==> config.mk <==
export PLATFORM = ihp-sg13g2
export DESIGN_NAME = packet_writer
export DESIGN_NICKNAME = d
export VERILOG_FILES = /design/src/rtl/packet_writer.sv
export SDC_FILE = /design/constraint.sdc
export NUM_CORES = 1
export LEC_CHECK = 0
export BUFFER_PORTS_ARGS = -buffer_cell sg13g2_buf_2
export CAP_MARGIN = 5
export CORE_AREA = 22 22 106 142
export DETAILED_ROUTE_END_ITERATION = 16
export DIE_AREA = 0 0 128 164
export PLACE_DENSITY_LB_ADDON = 0.25
export SLEW_MARGIN = 25
export SYNTH_ARGS = -nofsm -noshare
export SYNTH_HDL_FRONTEND = slang
export SYNTH_SLANG_ARGS = --single-unit
==> constraint.sdc <==
create_clock -name clk -period 1.35 [get_ports clk]
set_clock_uncertainty 0.2 [all_clocks]
set_input_delay 0.135 -clock clk [delete_from_list [all_inputs] [get_ports clk]]
set_output_delay 0.135 -clock clk [all_outputs]
set_load 0.02 [all_outputs]
==> src/rtl/packet_writer.sv <==
// packet_writer: stores one incoming 32-bit packet stream into the packet RAM
// from word 0. It records the byte length, then holds the buffer until the
// consumer acknowledges it. Packets that overflow the buffer are dropped and
// counted.
module packet_writer #(
    parameter int unsigned ADDR_WIDTH = 10
) (
    input  logic                    clk,
    input  logic                    rst_n,
    input  logic [31:0]             s_data,
    input  logic                    s_valid,
    output logic                    s_ready,
    input  logic                    s_last,
    input  logic [1:0]              s_last_bytes,
    output logic                    ram_en,
    output logic                    ram_wr_en,
    output logic [ADDR_WIDTH-1:0]   ram_addr,
    output logic [31:0]             ram_di,
    output logic                    pkt_ready,
    output logic [ADDR_WIDTH+2:0]   pkt_len,
    input  logic                    pkt_ack,
    output logic [15:0]             drop_cnt
);

    localparam int unsigned LEN_W = ADDR_WIDTH + 3;
    localparam logic [ADDR_WIDTH-1:0] LAST_ADDR = '1;

    typedef enum logic [1:0] {
        FILL = 2'd0,
        DROP = 2'd1,
        HOLD = 2'd2
    } state_t;

    state_t                  state;
    logic [ADDR_WIDTH-1:0]   wr_addr;
    logic [LEN_W-1:0]        pkt_len_q;
    logic [15:0]             drop_cnt_q;

    logic                    accept;
    logic [2:0]              last_bytes;
    logic [LEN_W-1:0]        last_len;

    // Stream handshake and RAM write port, decoded from registered state only
    always_comb begin
        s_ready   = (state != HOLD);
        ram_wr_en = (state == FILL) && s_valid;
        ram_en    = ram_wr_en;
        ram_addr  = wr_addr;
        ram_di    = s_data;
        pkt_ready = (state == HOLD);
        pkt_len   = pkt_len_q;
        drop_cnt  = drop_cnt_q;
    end

    // Byte length if the current beat closes the packet (0 encodes a full word)
    always_comb begin
        accept     = s_valid && s_ready;
        last_bytes = (s_last_bytes == 2'd0) ? 3'd4 : {1'b0, s_last_bytes};
        last_len   = LEN_W'({wr_addr, 2'b00}) + LEN_W'(last_bytes);
    end

    // Packet FSM with write pointer, length and drop counter
    always_ff @(posedge clk or negedge rst_n) begin
        if (!rst_n) begin
            state      <= FILL;
            wr_addr    <= '0;
            pkt_len_q  <= '0;
            drop_cnt_q <= '0;
        end else begin
            case (state)
                FILL: begin
                    if (accept) begin
                        wr_addr <= wr_addr + ADDR_WIDTH'(1);
                        if (s_last) begin
                            pkt_len_q <= last_len;
                            state     <= HOLD;
                        end else if (wr_addr == LAST_ADDR) begin
                            state <= DROP;
                        end
                    end
                end
                DROP: begin
                    if (accept && s_last) begin
                        wr_addr <= '0;
                        if (drop_cnt_q != 16'hFFFF) begin
                            drop_cnt_q <= drop_cnt_q + 16'd1;
                        end
                        state <= FILL;
                    end
                end
                HOLD: begin
                    if (pkt_ack) begin
                        wr_addr <= '0;
                        state   <= FILL;
                    end
                end
                default: begin
                    wr_addr <= '0;
                    state   <= FILL;
                end
            endcase
        end
    end

endmodule
==> results.sh, run 1 <==
export IMPL_final_hold_violation_count=0
export IMPL_fanout_violations=0
export IMPL_crit_buf_inv=0
export IMPL_layout_drive_gt1_share=0.230
export IMPL_timing_critical_path_cells="nand4_1 > nor3_2 > nand4_1 > mux2_1"
export IMPL_grt_pass1_vias=1993
export IMPL_cellInternalPower_mw=2.34
export IMPL_core_region_area_um2=9790
export IMPL_route_antenna_remaining_nets=0
export IMPL_standard_cell_area_after_detailed_placement_um2=4630
export IMPL_period_needed_ps=1290
export IMPL_clockPowerShare=0.179
export IMPL_synth_xor_area_share=0.0522
export IMPL_leakage_power_of_the_design_nw=323
export IMPL_setup_tns_final_ps=0
export IMPL_clock_tree_root_cell="buf_4"
export IMPL_synth_comb_area_leader="simple AND/OR/NAND/NOR gates"
export IMPL_timing_rr_start="drop_cnt[2]$_DFFE_PN0P_"
export IMPL_crit_slowest_cell="nand4_1"
export IMPL_layout_nets=377
export IMPL_clock_tree_buffer_depth=2
export IMPL_cts_tree="done"
export IMPL_area_growth_synth_to_final_pct=18.8
export IMPL_final_period_utilization=0.954
export IMPL_grt_antenna_before_repair=0
export IMPL_drv_cap=0
export IMPL_starting_density_of_the_core=0.426
export IMPL_routed_wire_length_per_instance_um=24.8
export IMPL_post_drt_via_cell_ratio=5.83
export IMPL_die_w_um=128
export IMPL_die_area_um2=21000
export IMPL_synthesis_yosys_warnings=1
export IMPL_syn_area_per_cell_um2=15.6
export IMPL_cts_max_level=3
export IMPL_clock_sinks=41
export IMPL_timing_worst_setup_path_type="reg2reg"
export IMPL_detailedRoute_firstIterationViolations=118
export IMPL_startpoint_type="flip-flop"
export IMPL_yosys_area_share_simple=0.233
export IMPL_ys_ff_latch=41
export IMPL_synth_area_top_cells="dfrbpq_1 48%, buf_1 6.6%, mux2_1 5.2%"
export IMPL_yosysTopAreaCell="dfrbpq_1"
export IMPL_combinational_share_of_power=0.185
export IMPL_via_count=1998
export IMPL_critical_path_max_stage_delay_ps=210
export IMPL_io_buffer_count=49
export IMPL_place_gp_congestion=0.510
export IMPL_gr_total_overflow=0
export IMPL_routed_wirelength_mm=8.50
export IMPL_cts_inserted_buffers=9
export IMPL_synth_most_common_cell="dfrbpq_1"
export IMPL_setup_violations=0
export IMPL_hold_start="s_valid"
export IMPL_num_tap_cells=0
export IMPL_yosys_mux_area_fraction=0.0522
export IMPL_clk_pin_slew_worst_paths_ps=50
export IMPL_final_cell_area_um2=4950
export IMPL_unrepaired_setup_endpoints_after_global_routing="yes"
export IMPL_die_h_um=164
export IMPL_synth_top_area_share=0.482
export IMPL_yosys_top_cells_count="41 x dfrbpq_1, 38 x buf_1, 26 x nand2_1"
export IMPL_path_delay_family="simple AND/OR/NAND/NOR gates"
export IMPL_hpwl_mm=6.93
export IMPL_drt_drc_violations_left=0
export IMPL_syn_cell_area_um2=4170
export IMPL_clk_insertion_delay_late_ps=230
export IMPL_std_cell_rows=31
export IMPL_vdd_ir_drop_worst_mv=5.64
export IMPL_worst_setup_startpoint="drop_cnt[2]$_DFFE_PN0P_"
export IMPL_cellPowerDensity_nw_per_um2=616
export IMPL_run_status="complete, no violations"
export IMPL_holdCritPathClass="in2reg"
export IMPL_fin_util=0.506
export IMPL_pin_count_of_the_biggest_net_entering_global_routing=9
export IMPL_num_io_pins=114
export IMPL_worst_setup_path_end_kind="flip-flop"
export IMPL_critical_path_max_fanout=4
export IMPL_final_max_slew_violation_count=0
export IMPL_timing_critical_path_required_ps=1260
export IMPL_worst_endpoint_arrival_ps=1200
export IMPL_transition_time_at_the_pin_with_the_least_slew_margin_ps=218
export IMPL_clock_fmax_mhz=777
export IMPL_switching_share=0.234
export IMPL_yosys_cell_types_count=26
export IMPL_post_synthesis_cells=268
export IMPL_synth_ff_type="dfrbpq_1"
export IMPL_synth_sequential_area_ratio=0.482
export IMPL_drt_pre_antenna_iters=4
export IMPL_power_sequential_fraction=0.635
export IMPL_antenna_diode_count=0
export IMPL_n_fill_cell=585
export IMPL_max_slew_margin=0.913
export IMPL_synth_compound_area_share=0.0822
export IMPL_wire_length_of_the_first_global_routing_pass_mm=13.1
export IMPL_synth_nets=307
export IMPL_switchingPower_mw=0.713
export IMPL_cp_common_cell="nand4_1"
export IMPL_grt_util_all_layers=0.0580
[power by group through the flow]
stage / sequential (mW) / combinational [mW] / clock (mW)
3_5_place_dp: 1.96 / 0.566 / 0
6_report: 1.94 / 0.565 / 0.547
3_3_place_gp: 1.96 / 0.561 / 0
5_1_grt: 1.95 / 0.624 / 0.621
4_1_cts: 1.94 / 0.576 / 0.561
2_1_floorplan: 2.03 / 0.295 / 0
[final timing paths]
kind	endpoint	slack, ps	cells after the start
max	drop_cnt[14]$_DFFE_PN0P_	60	4
min	ram_addr[2]$_DFFE_PN0P_	40	5
max reg2reg	drop_cnt[14]$_DFFE_PN0P_	60	4
min reg2reg	pkt_len[3]$_DFFE_PN0P_	90	2
max in group asynchronous	pkt_len[7]$_DFFE_PN0P_	350	4
min in group asynchronous	ram_addr[2]$_DFFE_PN0P_	300	2
[registers in the layout (all words and copies together) (netlist names)]
signal and cells:
state 2, ram_addr 10, pkt_len 13, drop_cnt 16
[cell type report]
type / instances / area (µm²) / share of cell area
multi-input cells: 171 / 1790 / 0.361
repair buffers: 99 / 894 / 0.181
clock inverters: 7 / 38.1 / 0.00770
clock buffers: 9 / 131 / 0.0264
inverters: 16 / 88.9 / 0.0180
flip-flops and latches: 41 / 2010 / 0.407
[timing repair]
action	CTS	global route
resized for setup	2	11
pin swaps	0	5
endpoints found under the setup margin	2	17
setup buffers	0	4
endpoints found under the hold margin	6	0
hold buffers	5	0
[cells by family (layout without fill, tap and decap cells)]
group                     Yosys count  in the layout
buffers and inverters              56            131
and+or+nand+nor                   109            109
muxes                              12             12
xor gates and xnor gates           15             15
DFF                                41             41
AOI/OAI and AO/OA                  35             35
[layer usage]
| layer | share of wire | routed length (µm) | track usage | vias up |
|---|---|---|---|---|
| Metal4 | 0.017 | 145 | 0.000227 | 0 |
| Metal5 | 0 | 0 | 0 | - |
| Metal3 | 0.40 | 3390 | 0.0830 | 30 |
| Metal2 | 0.58 | 4970 | 0.158 | 891 |
| Metal1 | - | - | - | 1077 |
[per-stage QoR]
stage	std cells	setup slack (ps)	hold WS [ps]	power, mW
3_5_place_dp	318	36.8	70.1	2.52
3_3_place_gp	318	78.1	70.1	2.52
5_1_grt	343	-14.2	45.5	3.20
4_1_cts	339	13.0	36.4	3.07
6_report	343	62.4	43.0	3.05
2_1_floorplan	268	14.4	20.0	2.32
[layout by cell type, fill, tap and decap left out, types with 3 or more instances in the layout]
cell,n
a21oi_1,11
a221oi_1,4
and2_1,7
buf_1,36
buf_2,55
buf_4,11
dfrbpq_1,38
dfrbpq_2,3
dlygate4sd3_1,5
inv_1,22
mux2_1,12
nand2_1,23
nand2_2,3
nand2b_1,5
nand3_1,13
nand4_1,14
nor2_1,14
nor2b_1,4
nor3_1,10
nor4_1,5
o21ai_1,17
or2_1,3
xnor2_1,12
xor2_1,3
[worst register-to-register path: cells and delay by family, from the launching register on]
kind | cells | stage delay, ps
flip-flops | 1 | 190
multiplexers | 1 | 170
AND/OR/NAND/NOR | 3 | 610
Note: power is estimated with default switching activity, not from simulation.
==> run 2, diff against run 1 <==
- CORE_AREA: 22 22 106 142 -> 22 22 105 140
- CTS_BUF_LIST: unset -> sg13g2_buf_4 sg13g2_buf_8
- DIE_AREA: 0 0 128 164 -> 0 0 127 162
- PLACE_DENSITY: unset -> 0.89
- PLACE_DENSITY_LB_ADDON: 0.25 -> unset
==> run 2 against run 1 <==
  * Die area shrank 2.0%
  * Sequential share of layout area up 0.35 points
  * Global-route usage up 0.18 points
  * Largest power group unchanged
==> results.sh, run 2 (same netlist as run 1, synthesis figures left out) <==
export IMPL_run_status="complete, no violations"
export IMPL_dp_cells=313
export IMPL_max_slew_margin=0.906
export IMPL_cts_max_level=3
export IMPL_gr_total_overflow=0
export IMPL_std_cell_rows=31
export IMPL_timing_rr_start="drop_cnt[5]$_DFFE_PN0P_"
export IMPL_final_hold_violation_count=0
export IMPL_area_growth_synth_to_final_pct=17.6
export IMPL_critical_path_max_fanout=8
export IMPL_unrepaired_setup_endpoints_after_global_routing="yes"
export IMPL_reg2reg_to="drop_cnt[9]$_DFFE_PN0P_"
export IMPL_clock_fmax_mhz=758
export IMPL_timing_worst_setup_path_type="in2out"
export IMPL_final_max_slew_violation_count=0
export IMPL_via_count=2134
export IMPL_die_h_um=162
export IMPL_clk_pin_slew_worst_paths_ps=50
export IMPL_final_cell_mix="53 x buf_2, 39 x dfrbpq_1, 33 x buf_1, 25 x nand2_1, 22 x inv_1"
export IMPL_startpoint_type="input pin"
export IMPL_drt_drc_violations_left=0
export IMPL_num_tap_cells=0
export IMPL_post_drt_via_cell_ratio=6.31
export IMPL_vdd_ir_drop_worst_mv=4.57
export IMPL_holdCritPathClass="in2reg"
export IMPL_clock_tree_root_cell="buf_4"
export IMPL_layout_nets=372
export IMPL_routed_wirelength_mm=8.85
export IMPL_setup_violations=0
export IMPL_route_antenna_remaining_nets=0
export IMPL_antenna_diode_count=0
export IMPL_clock_sinks=41
export IMPL_reg2reg_slack_ps=50
export IMPL_core_region_area_um2=9670
export IMPL_transition_time_at_the_pin_with_the_least_slew_margin_ps=236
export IMPL_hpwl_mm=6.84
export IMPL_hold_start="s_valid"
export IMPL_grt_pass1_vias=1972
export IMPL_worst_hold_path_endpoint="ram_addr[6]$_DFFE_PN0P_"
export IMPL_cts_tree="done"
export IMPL_largest_register_ff_count=16
export IMPL_grt_antenna_before_repair=0
export IMPL_n_fill_cell=558
export IMPL_drt_metal2_wl_mm=4.93
export IMPL_clk_insertion_delay_late_ps=230
export IMPL_whs_path_depth=4
export IMPL_detailroute_wirelength_metal4_um=727
export IMPL_layout_drive_gt1_share=0.219
export IMPL_pin_count_of_the_biggest_net_entering_global_routing=9
export IMPL_timing_critical_path_required_ps=1010
export IMPL_layout_cells_most_common="buf_2"
export IMPL_die_area_um2=20600
export IMPL_critical_path_max_stage_delay_ps=430
export IMPL_io_buffer_count=49
export IMPL_num_io_pins=114
export IMPL_place_gp_congestion=0.500
export IMPL_cellPowerDensity_nw_per_um2=624
export IMPL_fanout_violations=0
export IMPL_crit_slowest_cell="dlygate4sd3_1"
export IMPL_setup_tns_final_ps=0
export IMPL_wire_length_of_the_first_global_routing_pass_mm=13.3
export IMPL_final_period_utilization=0.978
export IMPL_routed_wire_length_per_instance_um=26.2
export IMPL_starting_density_of_the_core=0.431
export IMPL_cts_inserted_buffers=9
export IMPL_worst_endpoint_arrival_ps=980
export IMPL_clock_tree_buffer_depth=2
export IMPL_whs_ps=40.3
export IMPL_drt_pre_antenna_iters=4
export IMPL_stdcell_count=338
export IMPL_drv_cap=0
export IMPL_routed_length_on_metal3_mm=3.19
export IMPL_die_w_um=127
export IMPL_power_total_mw=3.06
export IMPL_worst_setup_path_end_kind="output pin"
export IMPL_leakage_power_of_the_design_nw=325
export IMPL_grt_util_all_layers=0.0597
export IMPL_period_needed_ps=1320
export IMPL_timing_critical_path_cells="buf_2 > dlygate4sd3_1 > nand2_2 > inv_2 > buf_8 > buf_2"
export IMPL_detailedRoute_firstIterationViolations=193
export IMPL_cp_common_cell="buf_2"
export IMPL_reg2regPathDepth=5
[run 2: changes by cell type in the layout (fill, tap and decap cells not counted), sizes merged]
| cell | delta |
|---|---|
| buf | -5 |
[run 2: power breakdown]
part           internal (mW)  switching (mW)
Combinational          0.238           0.357
Clock                  0.260           0.286
Sequential              1.84          0.0790
Total                   2.34           0.722
[run 2: per-stage QoR]
| step | util | cell area, µm² | worst slack (ps) |
|---|---|---|---|
| 6_report | 0.507 | 4900 | 30.0 |
| 5_1_grt | 0.507 | 4900 | -26.6 |
| 4_1_cts | 0.499 | 4820 | 9.00 |
| 3_3_place_gp | 0.472 | 4560 | 88.3 |
| 3_5_place_dp | 0.472 | 4560 | 29.7 |
| 2_1_floorplan | - | 4170 | 14.4 |
[run 2: critical path: cells and delay by family]
kind          cells  cell delay, ps
buf+inv           5             750
simple gates      1             100
[run 2: worst max-delay path by stage]
| stage | from | end | slack [ps] | depth (start not counted) |
|---|---|---|---|---|
| 3_3_place_gp | drop_cnt[5]$_DFFE_PN0P_ | drop_cnt[14]$_DFFE_PN0P_ | 90 | 4 |
| 3_5_place_dp | drop_cnt[3]$_DFFE_PN0P_ | drop_cnt[14]$_DFFE_PN0P_ | 30 | 4 |
| 2_1_floorplan | drop_cnt[1]$_DFFE_PN0P_ | drop_cnt[14]$_DFFE_PN0P_ | 10 | 4 |
| 5_1_grt | drop_cnt[0]$_DFFE_PN0P_ | drop_cnt[13]$_DFFE_PN0P_ | -30 | 5 |
| 6_report | s_valid | ram_wr_en | 30 | 6 |
| 4_1_cts | s_valid | ram_wr_en | 9 | 6 |
[run 2: final cells by class]
type                       instances  area [µm²]  area share
clock buffer                       9         131      0.0266
clock inverter                     7        38.1     0.00777
inverter                          16        88.9      0.0181
multi-input combinational        171        1780       0.363
sequential                        41        2010       0.410
timing repair buffer              94         855       0.174
[run 2: repair_timing]
action	4_1_cts	5_1_grt
hold endpoints to repair	10	2
hold buffers	5	1
resized for setup	3	12
setup buffers	0	4
pin swaps	0	5
endpoints found under the setup margin	2	17
[run 2: per-layer routing]
| layer | track usage | part of all wire |
|---|---|---|
| Metal4 | 0.00435 | 0.082 |
| Metal5 | 0 | 0 |
| Metal3 | 0.0721 | 0.36 |
| Metal2 | 0.176 | 0.56 |
==> run 3, diff against run 2 <==
- CORE_AREA: 22 22 105 140 -> 22 22 103 138
- DIE_AREA: 0 0 127 162 -> 0 0 125 160
- PLACE_DENSITY: 0.89 -> 0.88
- clock period: 1.35 -> 1.3 ns (I/O delays scaled with it)
==> run 3 against run 2 <==
  * The flow now finishes with violations (setup timing)
  * Total power rose by 4.7%
  * Flip-flop and latch count did not move
  * First-iteration DRC count fell by 21%
  * Die area fell by 2.8%
  * Critical path depth did not move
  * Worst hold slack got worse by 17 ps
  * Count of clock-buffer cells in the layout did not move
  * Highest routed layer unchanged
==> results.sh, run 3 (same netlist as run 1, synthesis figures left out) <==
export IMPL_post_drt_via_cell_ratio=6.17
export IMPL_post_place_ws_ps=-10.2
export IMPL_whs_ps=23.1
export IMPL_timing_rr_start="ram_addr[3]$_DFFE_PN0P_"
export IMPL_clock_fmax_mhz=754
export IMPL_drt_pre_antenna_iters=4
export IMPL_leakage_power_of_the_design_nw=279
export IMPL_max_slew_margin=0.910
export IMPL_largest_register_ff_count=16
export IMPL_clock_tree_root_cell="buf_4"
export IMPL_holdCritPathClass="in2reg"
export IMPL_pin_count_of_the_biggest_net_entering_global_routing=9
export IMPL_setup_violations=2
export IMPL_die_h_um=160
export IMPL_multi_input_area_um2=1820
export IMPL_fanout_violations=0
export IMPL_cts_tree="done"
export IMPL_period_needed_ps=1330
export IMPL_timing_worst_setup_path_type="reg2reg"
export IMPL_num_io_pins=114
export IMPL_area_growth_synth_to_final_pct=22.8
export IMPL_timing_critical_path_cells="buf_2 > nand4_1 > nor3_2 > buf_2 > nand4_1 > a221oi_1"
export IMPL_crit_slowest_cell="dfrbpq_2"
export IMPL_route_antenna_remaining_nets=0
export IMPL_vdd_ir_drop_worst_mv=4.38
export IMPL_layout_nets=392
export IMPL_worst_setup_path_endpoint="state[0]$_DFFE_PN0P_"
export IMPL_failed_checks="setup timing"
export IMPL_cts_max_level=3
export IMPL_n_fill_cell=504
export IMPL_worst_setup_path_end_kind="flip-flop"
export IMPL_layout_area_seq_um2=2020
export IMPL_reg2reg_slack_ps=-30
export IMPL_core_region_area_um2=9140
export IMPL_critical_path_max_fanout=3
export IMPL_reg2reg_to="state[0]$_DFFE_PN0P_"
export IMPL_worst_setup_startpoint="ram_addr[3]$_DFFE_PN0P_"
export IMPL_gr_total_overflow=0
export IMPL_cts_inserted_buffers=9
export IMPL_place_gp_congestion=0.530
export IMPL_routed_wire_length_per_instance_um=25.7
export IMPL_grt_util_all_layers=0.0618
export IMPL_reg2regPathDepth=6
export IMPL_clk_insertion_delay_late_ps=230
export IMPL_antenna_diode_count=0
export IMPL_clock_tree_buffer_depth=2
export IMPL_clock_sinks=41
export IMPL_unrepaired_setup_endpoints_after_global_routing="yes"
export IMPL_wire_length_of_the_first_global_routing_pass_mm=13.6
export IMPL_grt_pass1_vias=2076
export IMPL_std_cell_rows=30
export IMPL_num_tap_cells=0
export IMPL_layout_cells_most_common="buf_2"
export IMPL_timing_critical_path_required_ps=1190
export IMPL_crit_buf_inv=2
export IMPL_detailedRoute_firstIterationViolations=152
export IMPL_routed_wirelength_mm=9.20
export IMPL_run_status="finished, violations left"
export IMPL_drv_cap=0
export IMPL_hpwl_mm=6.89
export IMPL_final_max_slew_violation_count=0
export IMPL_grt_antenna_before_repair=0
export IMPL_die_area_um2=20000
export IMPL_final_hold_violation_count=0
export IMPL_layout_drive_gt1_share=0.254
export IMPL_drt_drc_violations_left=0
export IMPL_worst_endpoint_arrival_ps=1210
export IMPL_critical_path_cell_count=6
export IMPL_fin_util=0.560
export IMPL_clk_pin_slew_worst_paths_ps=50
export IMPL_final_period_utilization=1.02
export IMPL_critical_path_max_stage_delay_ps=200
export IMPL_io_buffer_count=49
export IMPL_startpoint_type="flip-flop"
export IMPL_cellPowerDensity_nw_per_um2=626
export IMPL_path_delay_family="simple AND/OR/NAND/NOR gates"
export IMPL_transition_time_at_the_pin_with_the_least_slew_margin_ps=225
export IMPL_postLayoutSetupSlackWorst_ps=-25.4
export IMPL_via_count=2209
export IMPL_die_w_um=125
export IMPL_starting_density_of_the_core=0.456
export IMPL_final_cell_mix="59 x buf_2, 46 x buf_1, 34 x dfrbpq_1, 25 x nand2_1, 22 x inv_1"
## run 3: cell count changes in the layout (fill, tap and decap cells not counted), sizes merged
cell  change
buf      +20
## run 3: how the worst min path moves through the flow
stage | from | end | depth (start not counted)
2_1_floorplan | s_last | state[0]$_DFFE_PN0P_ | 1
3_3_place_gp | s_data[0] | ram_di[0] | 0
3_5_place_dp | s_data[0] | ram_di[0] | 0
4_1_cts | s_valid | ram_addr[0]$_DFFE_PN0P_ | 4
5_1_grt | s_valid | ram_addr[0]$_DFFE_PN0P_ | 4
6_report | s_valid | ram_addr[0]$_DFFE_PN0P_ | 4
## run 3: worst register-to-register path, stage delays in order (launching register included)
cell	delay (ps)
dfrbpq_2	200
buf_2	80
nand4_1	160
nor3_2	120
buf_2	110
nand4_1	140
a221oi_1	170
## run 3: timing repair
item | in CTS | in global routing
hold endpoints to repair | 9 | 0
resized for setup | 2 | 14
pin swaps | 2 | 11
setup buffers | 1 | 14
hold buffers | 5 | 0
endpoints found under the setup margin | 6 | 21
## run 3: power breakdown
| part | internal [mW] | switching, mW | total (mW) |
|---|---|---|---|
| registers | 1.92 | 0.0848 | 2.00 |
| clock network | 0.270 | 0.299 | 0.570 |
| logic | 0.258 | 0.373 | 0.631 |
| total | 2.45 | 0.757 | 3.21 |
## run 3: metrics by stage
stage / instance area [µm²] / power (mW) / cells / TNS [ps]
final: 5120 / 3.21 / 358 / -33.0
after CTS: 4930 / 3.21 / 344 / -17.1
after detailed placement: 4670 / 2.64 / 322 / -10.5
after global routing: 5120 / 3.33 / 358 / -445
after global placement: 4670 / 2.62 / 322 / 0
after floorplan: 4190 / 2.42 / 268 / -63.7
## run 3: layout make-up
cell class	count	area share
multi-input cells	171	0.356
inverters	16	0.0174
repair buffers	114	0.199
clock inverters	7	0.00744
flip-flops and latches	41	0.395
clock buffers	9	0.0255
## run 3: metal layers
| metal | part of all wire | wire length (µm) | global-route usage |
|---|---|---|---|
| Metal4 | 0.050 | 464 | 0.000468 |
| Metal3 | 0.40 | 3680 | 0.0861 |
| Metal5 | 0 | 0 | 0 |
| Metal2 | 0.55 | 5060 | 0.171 |
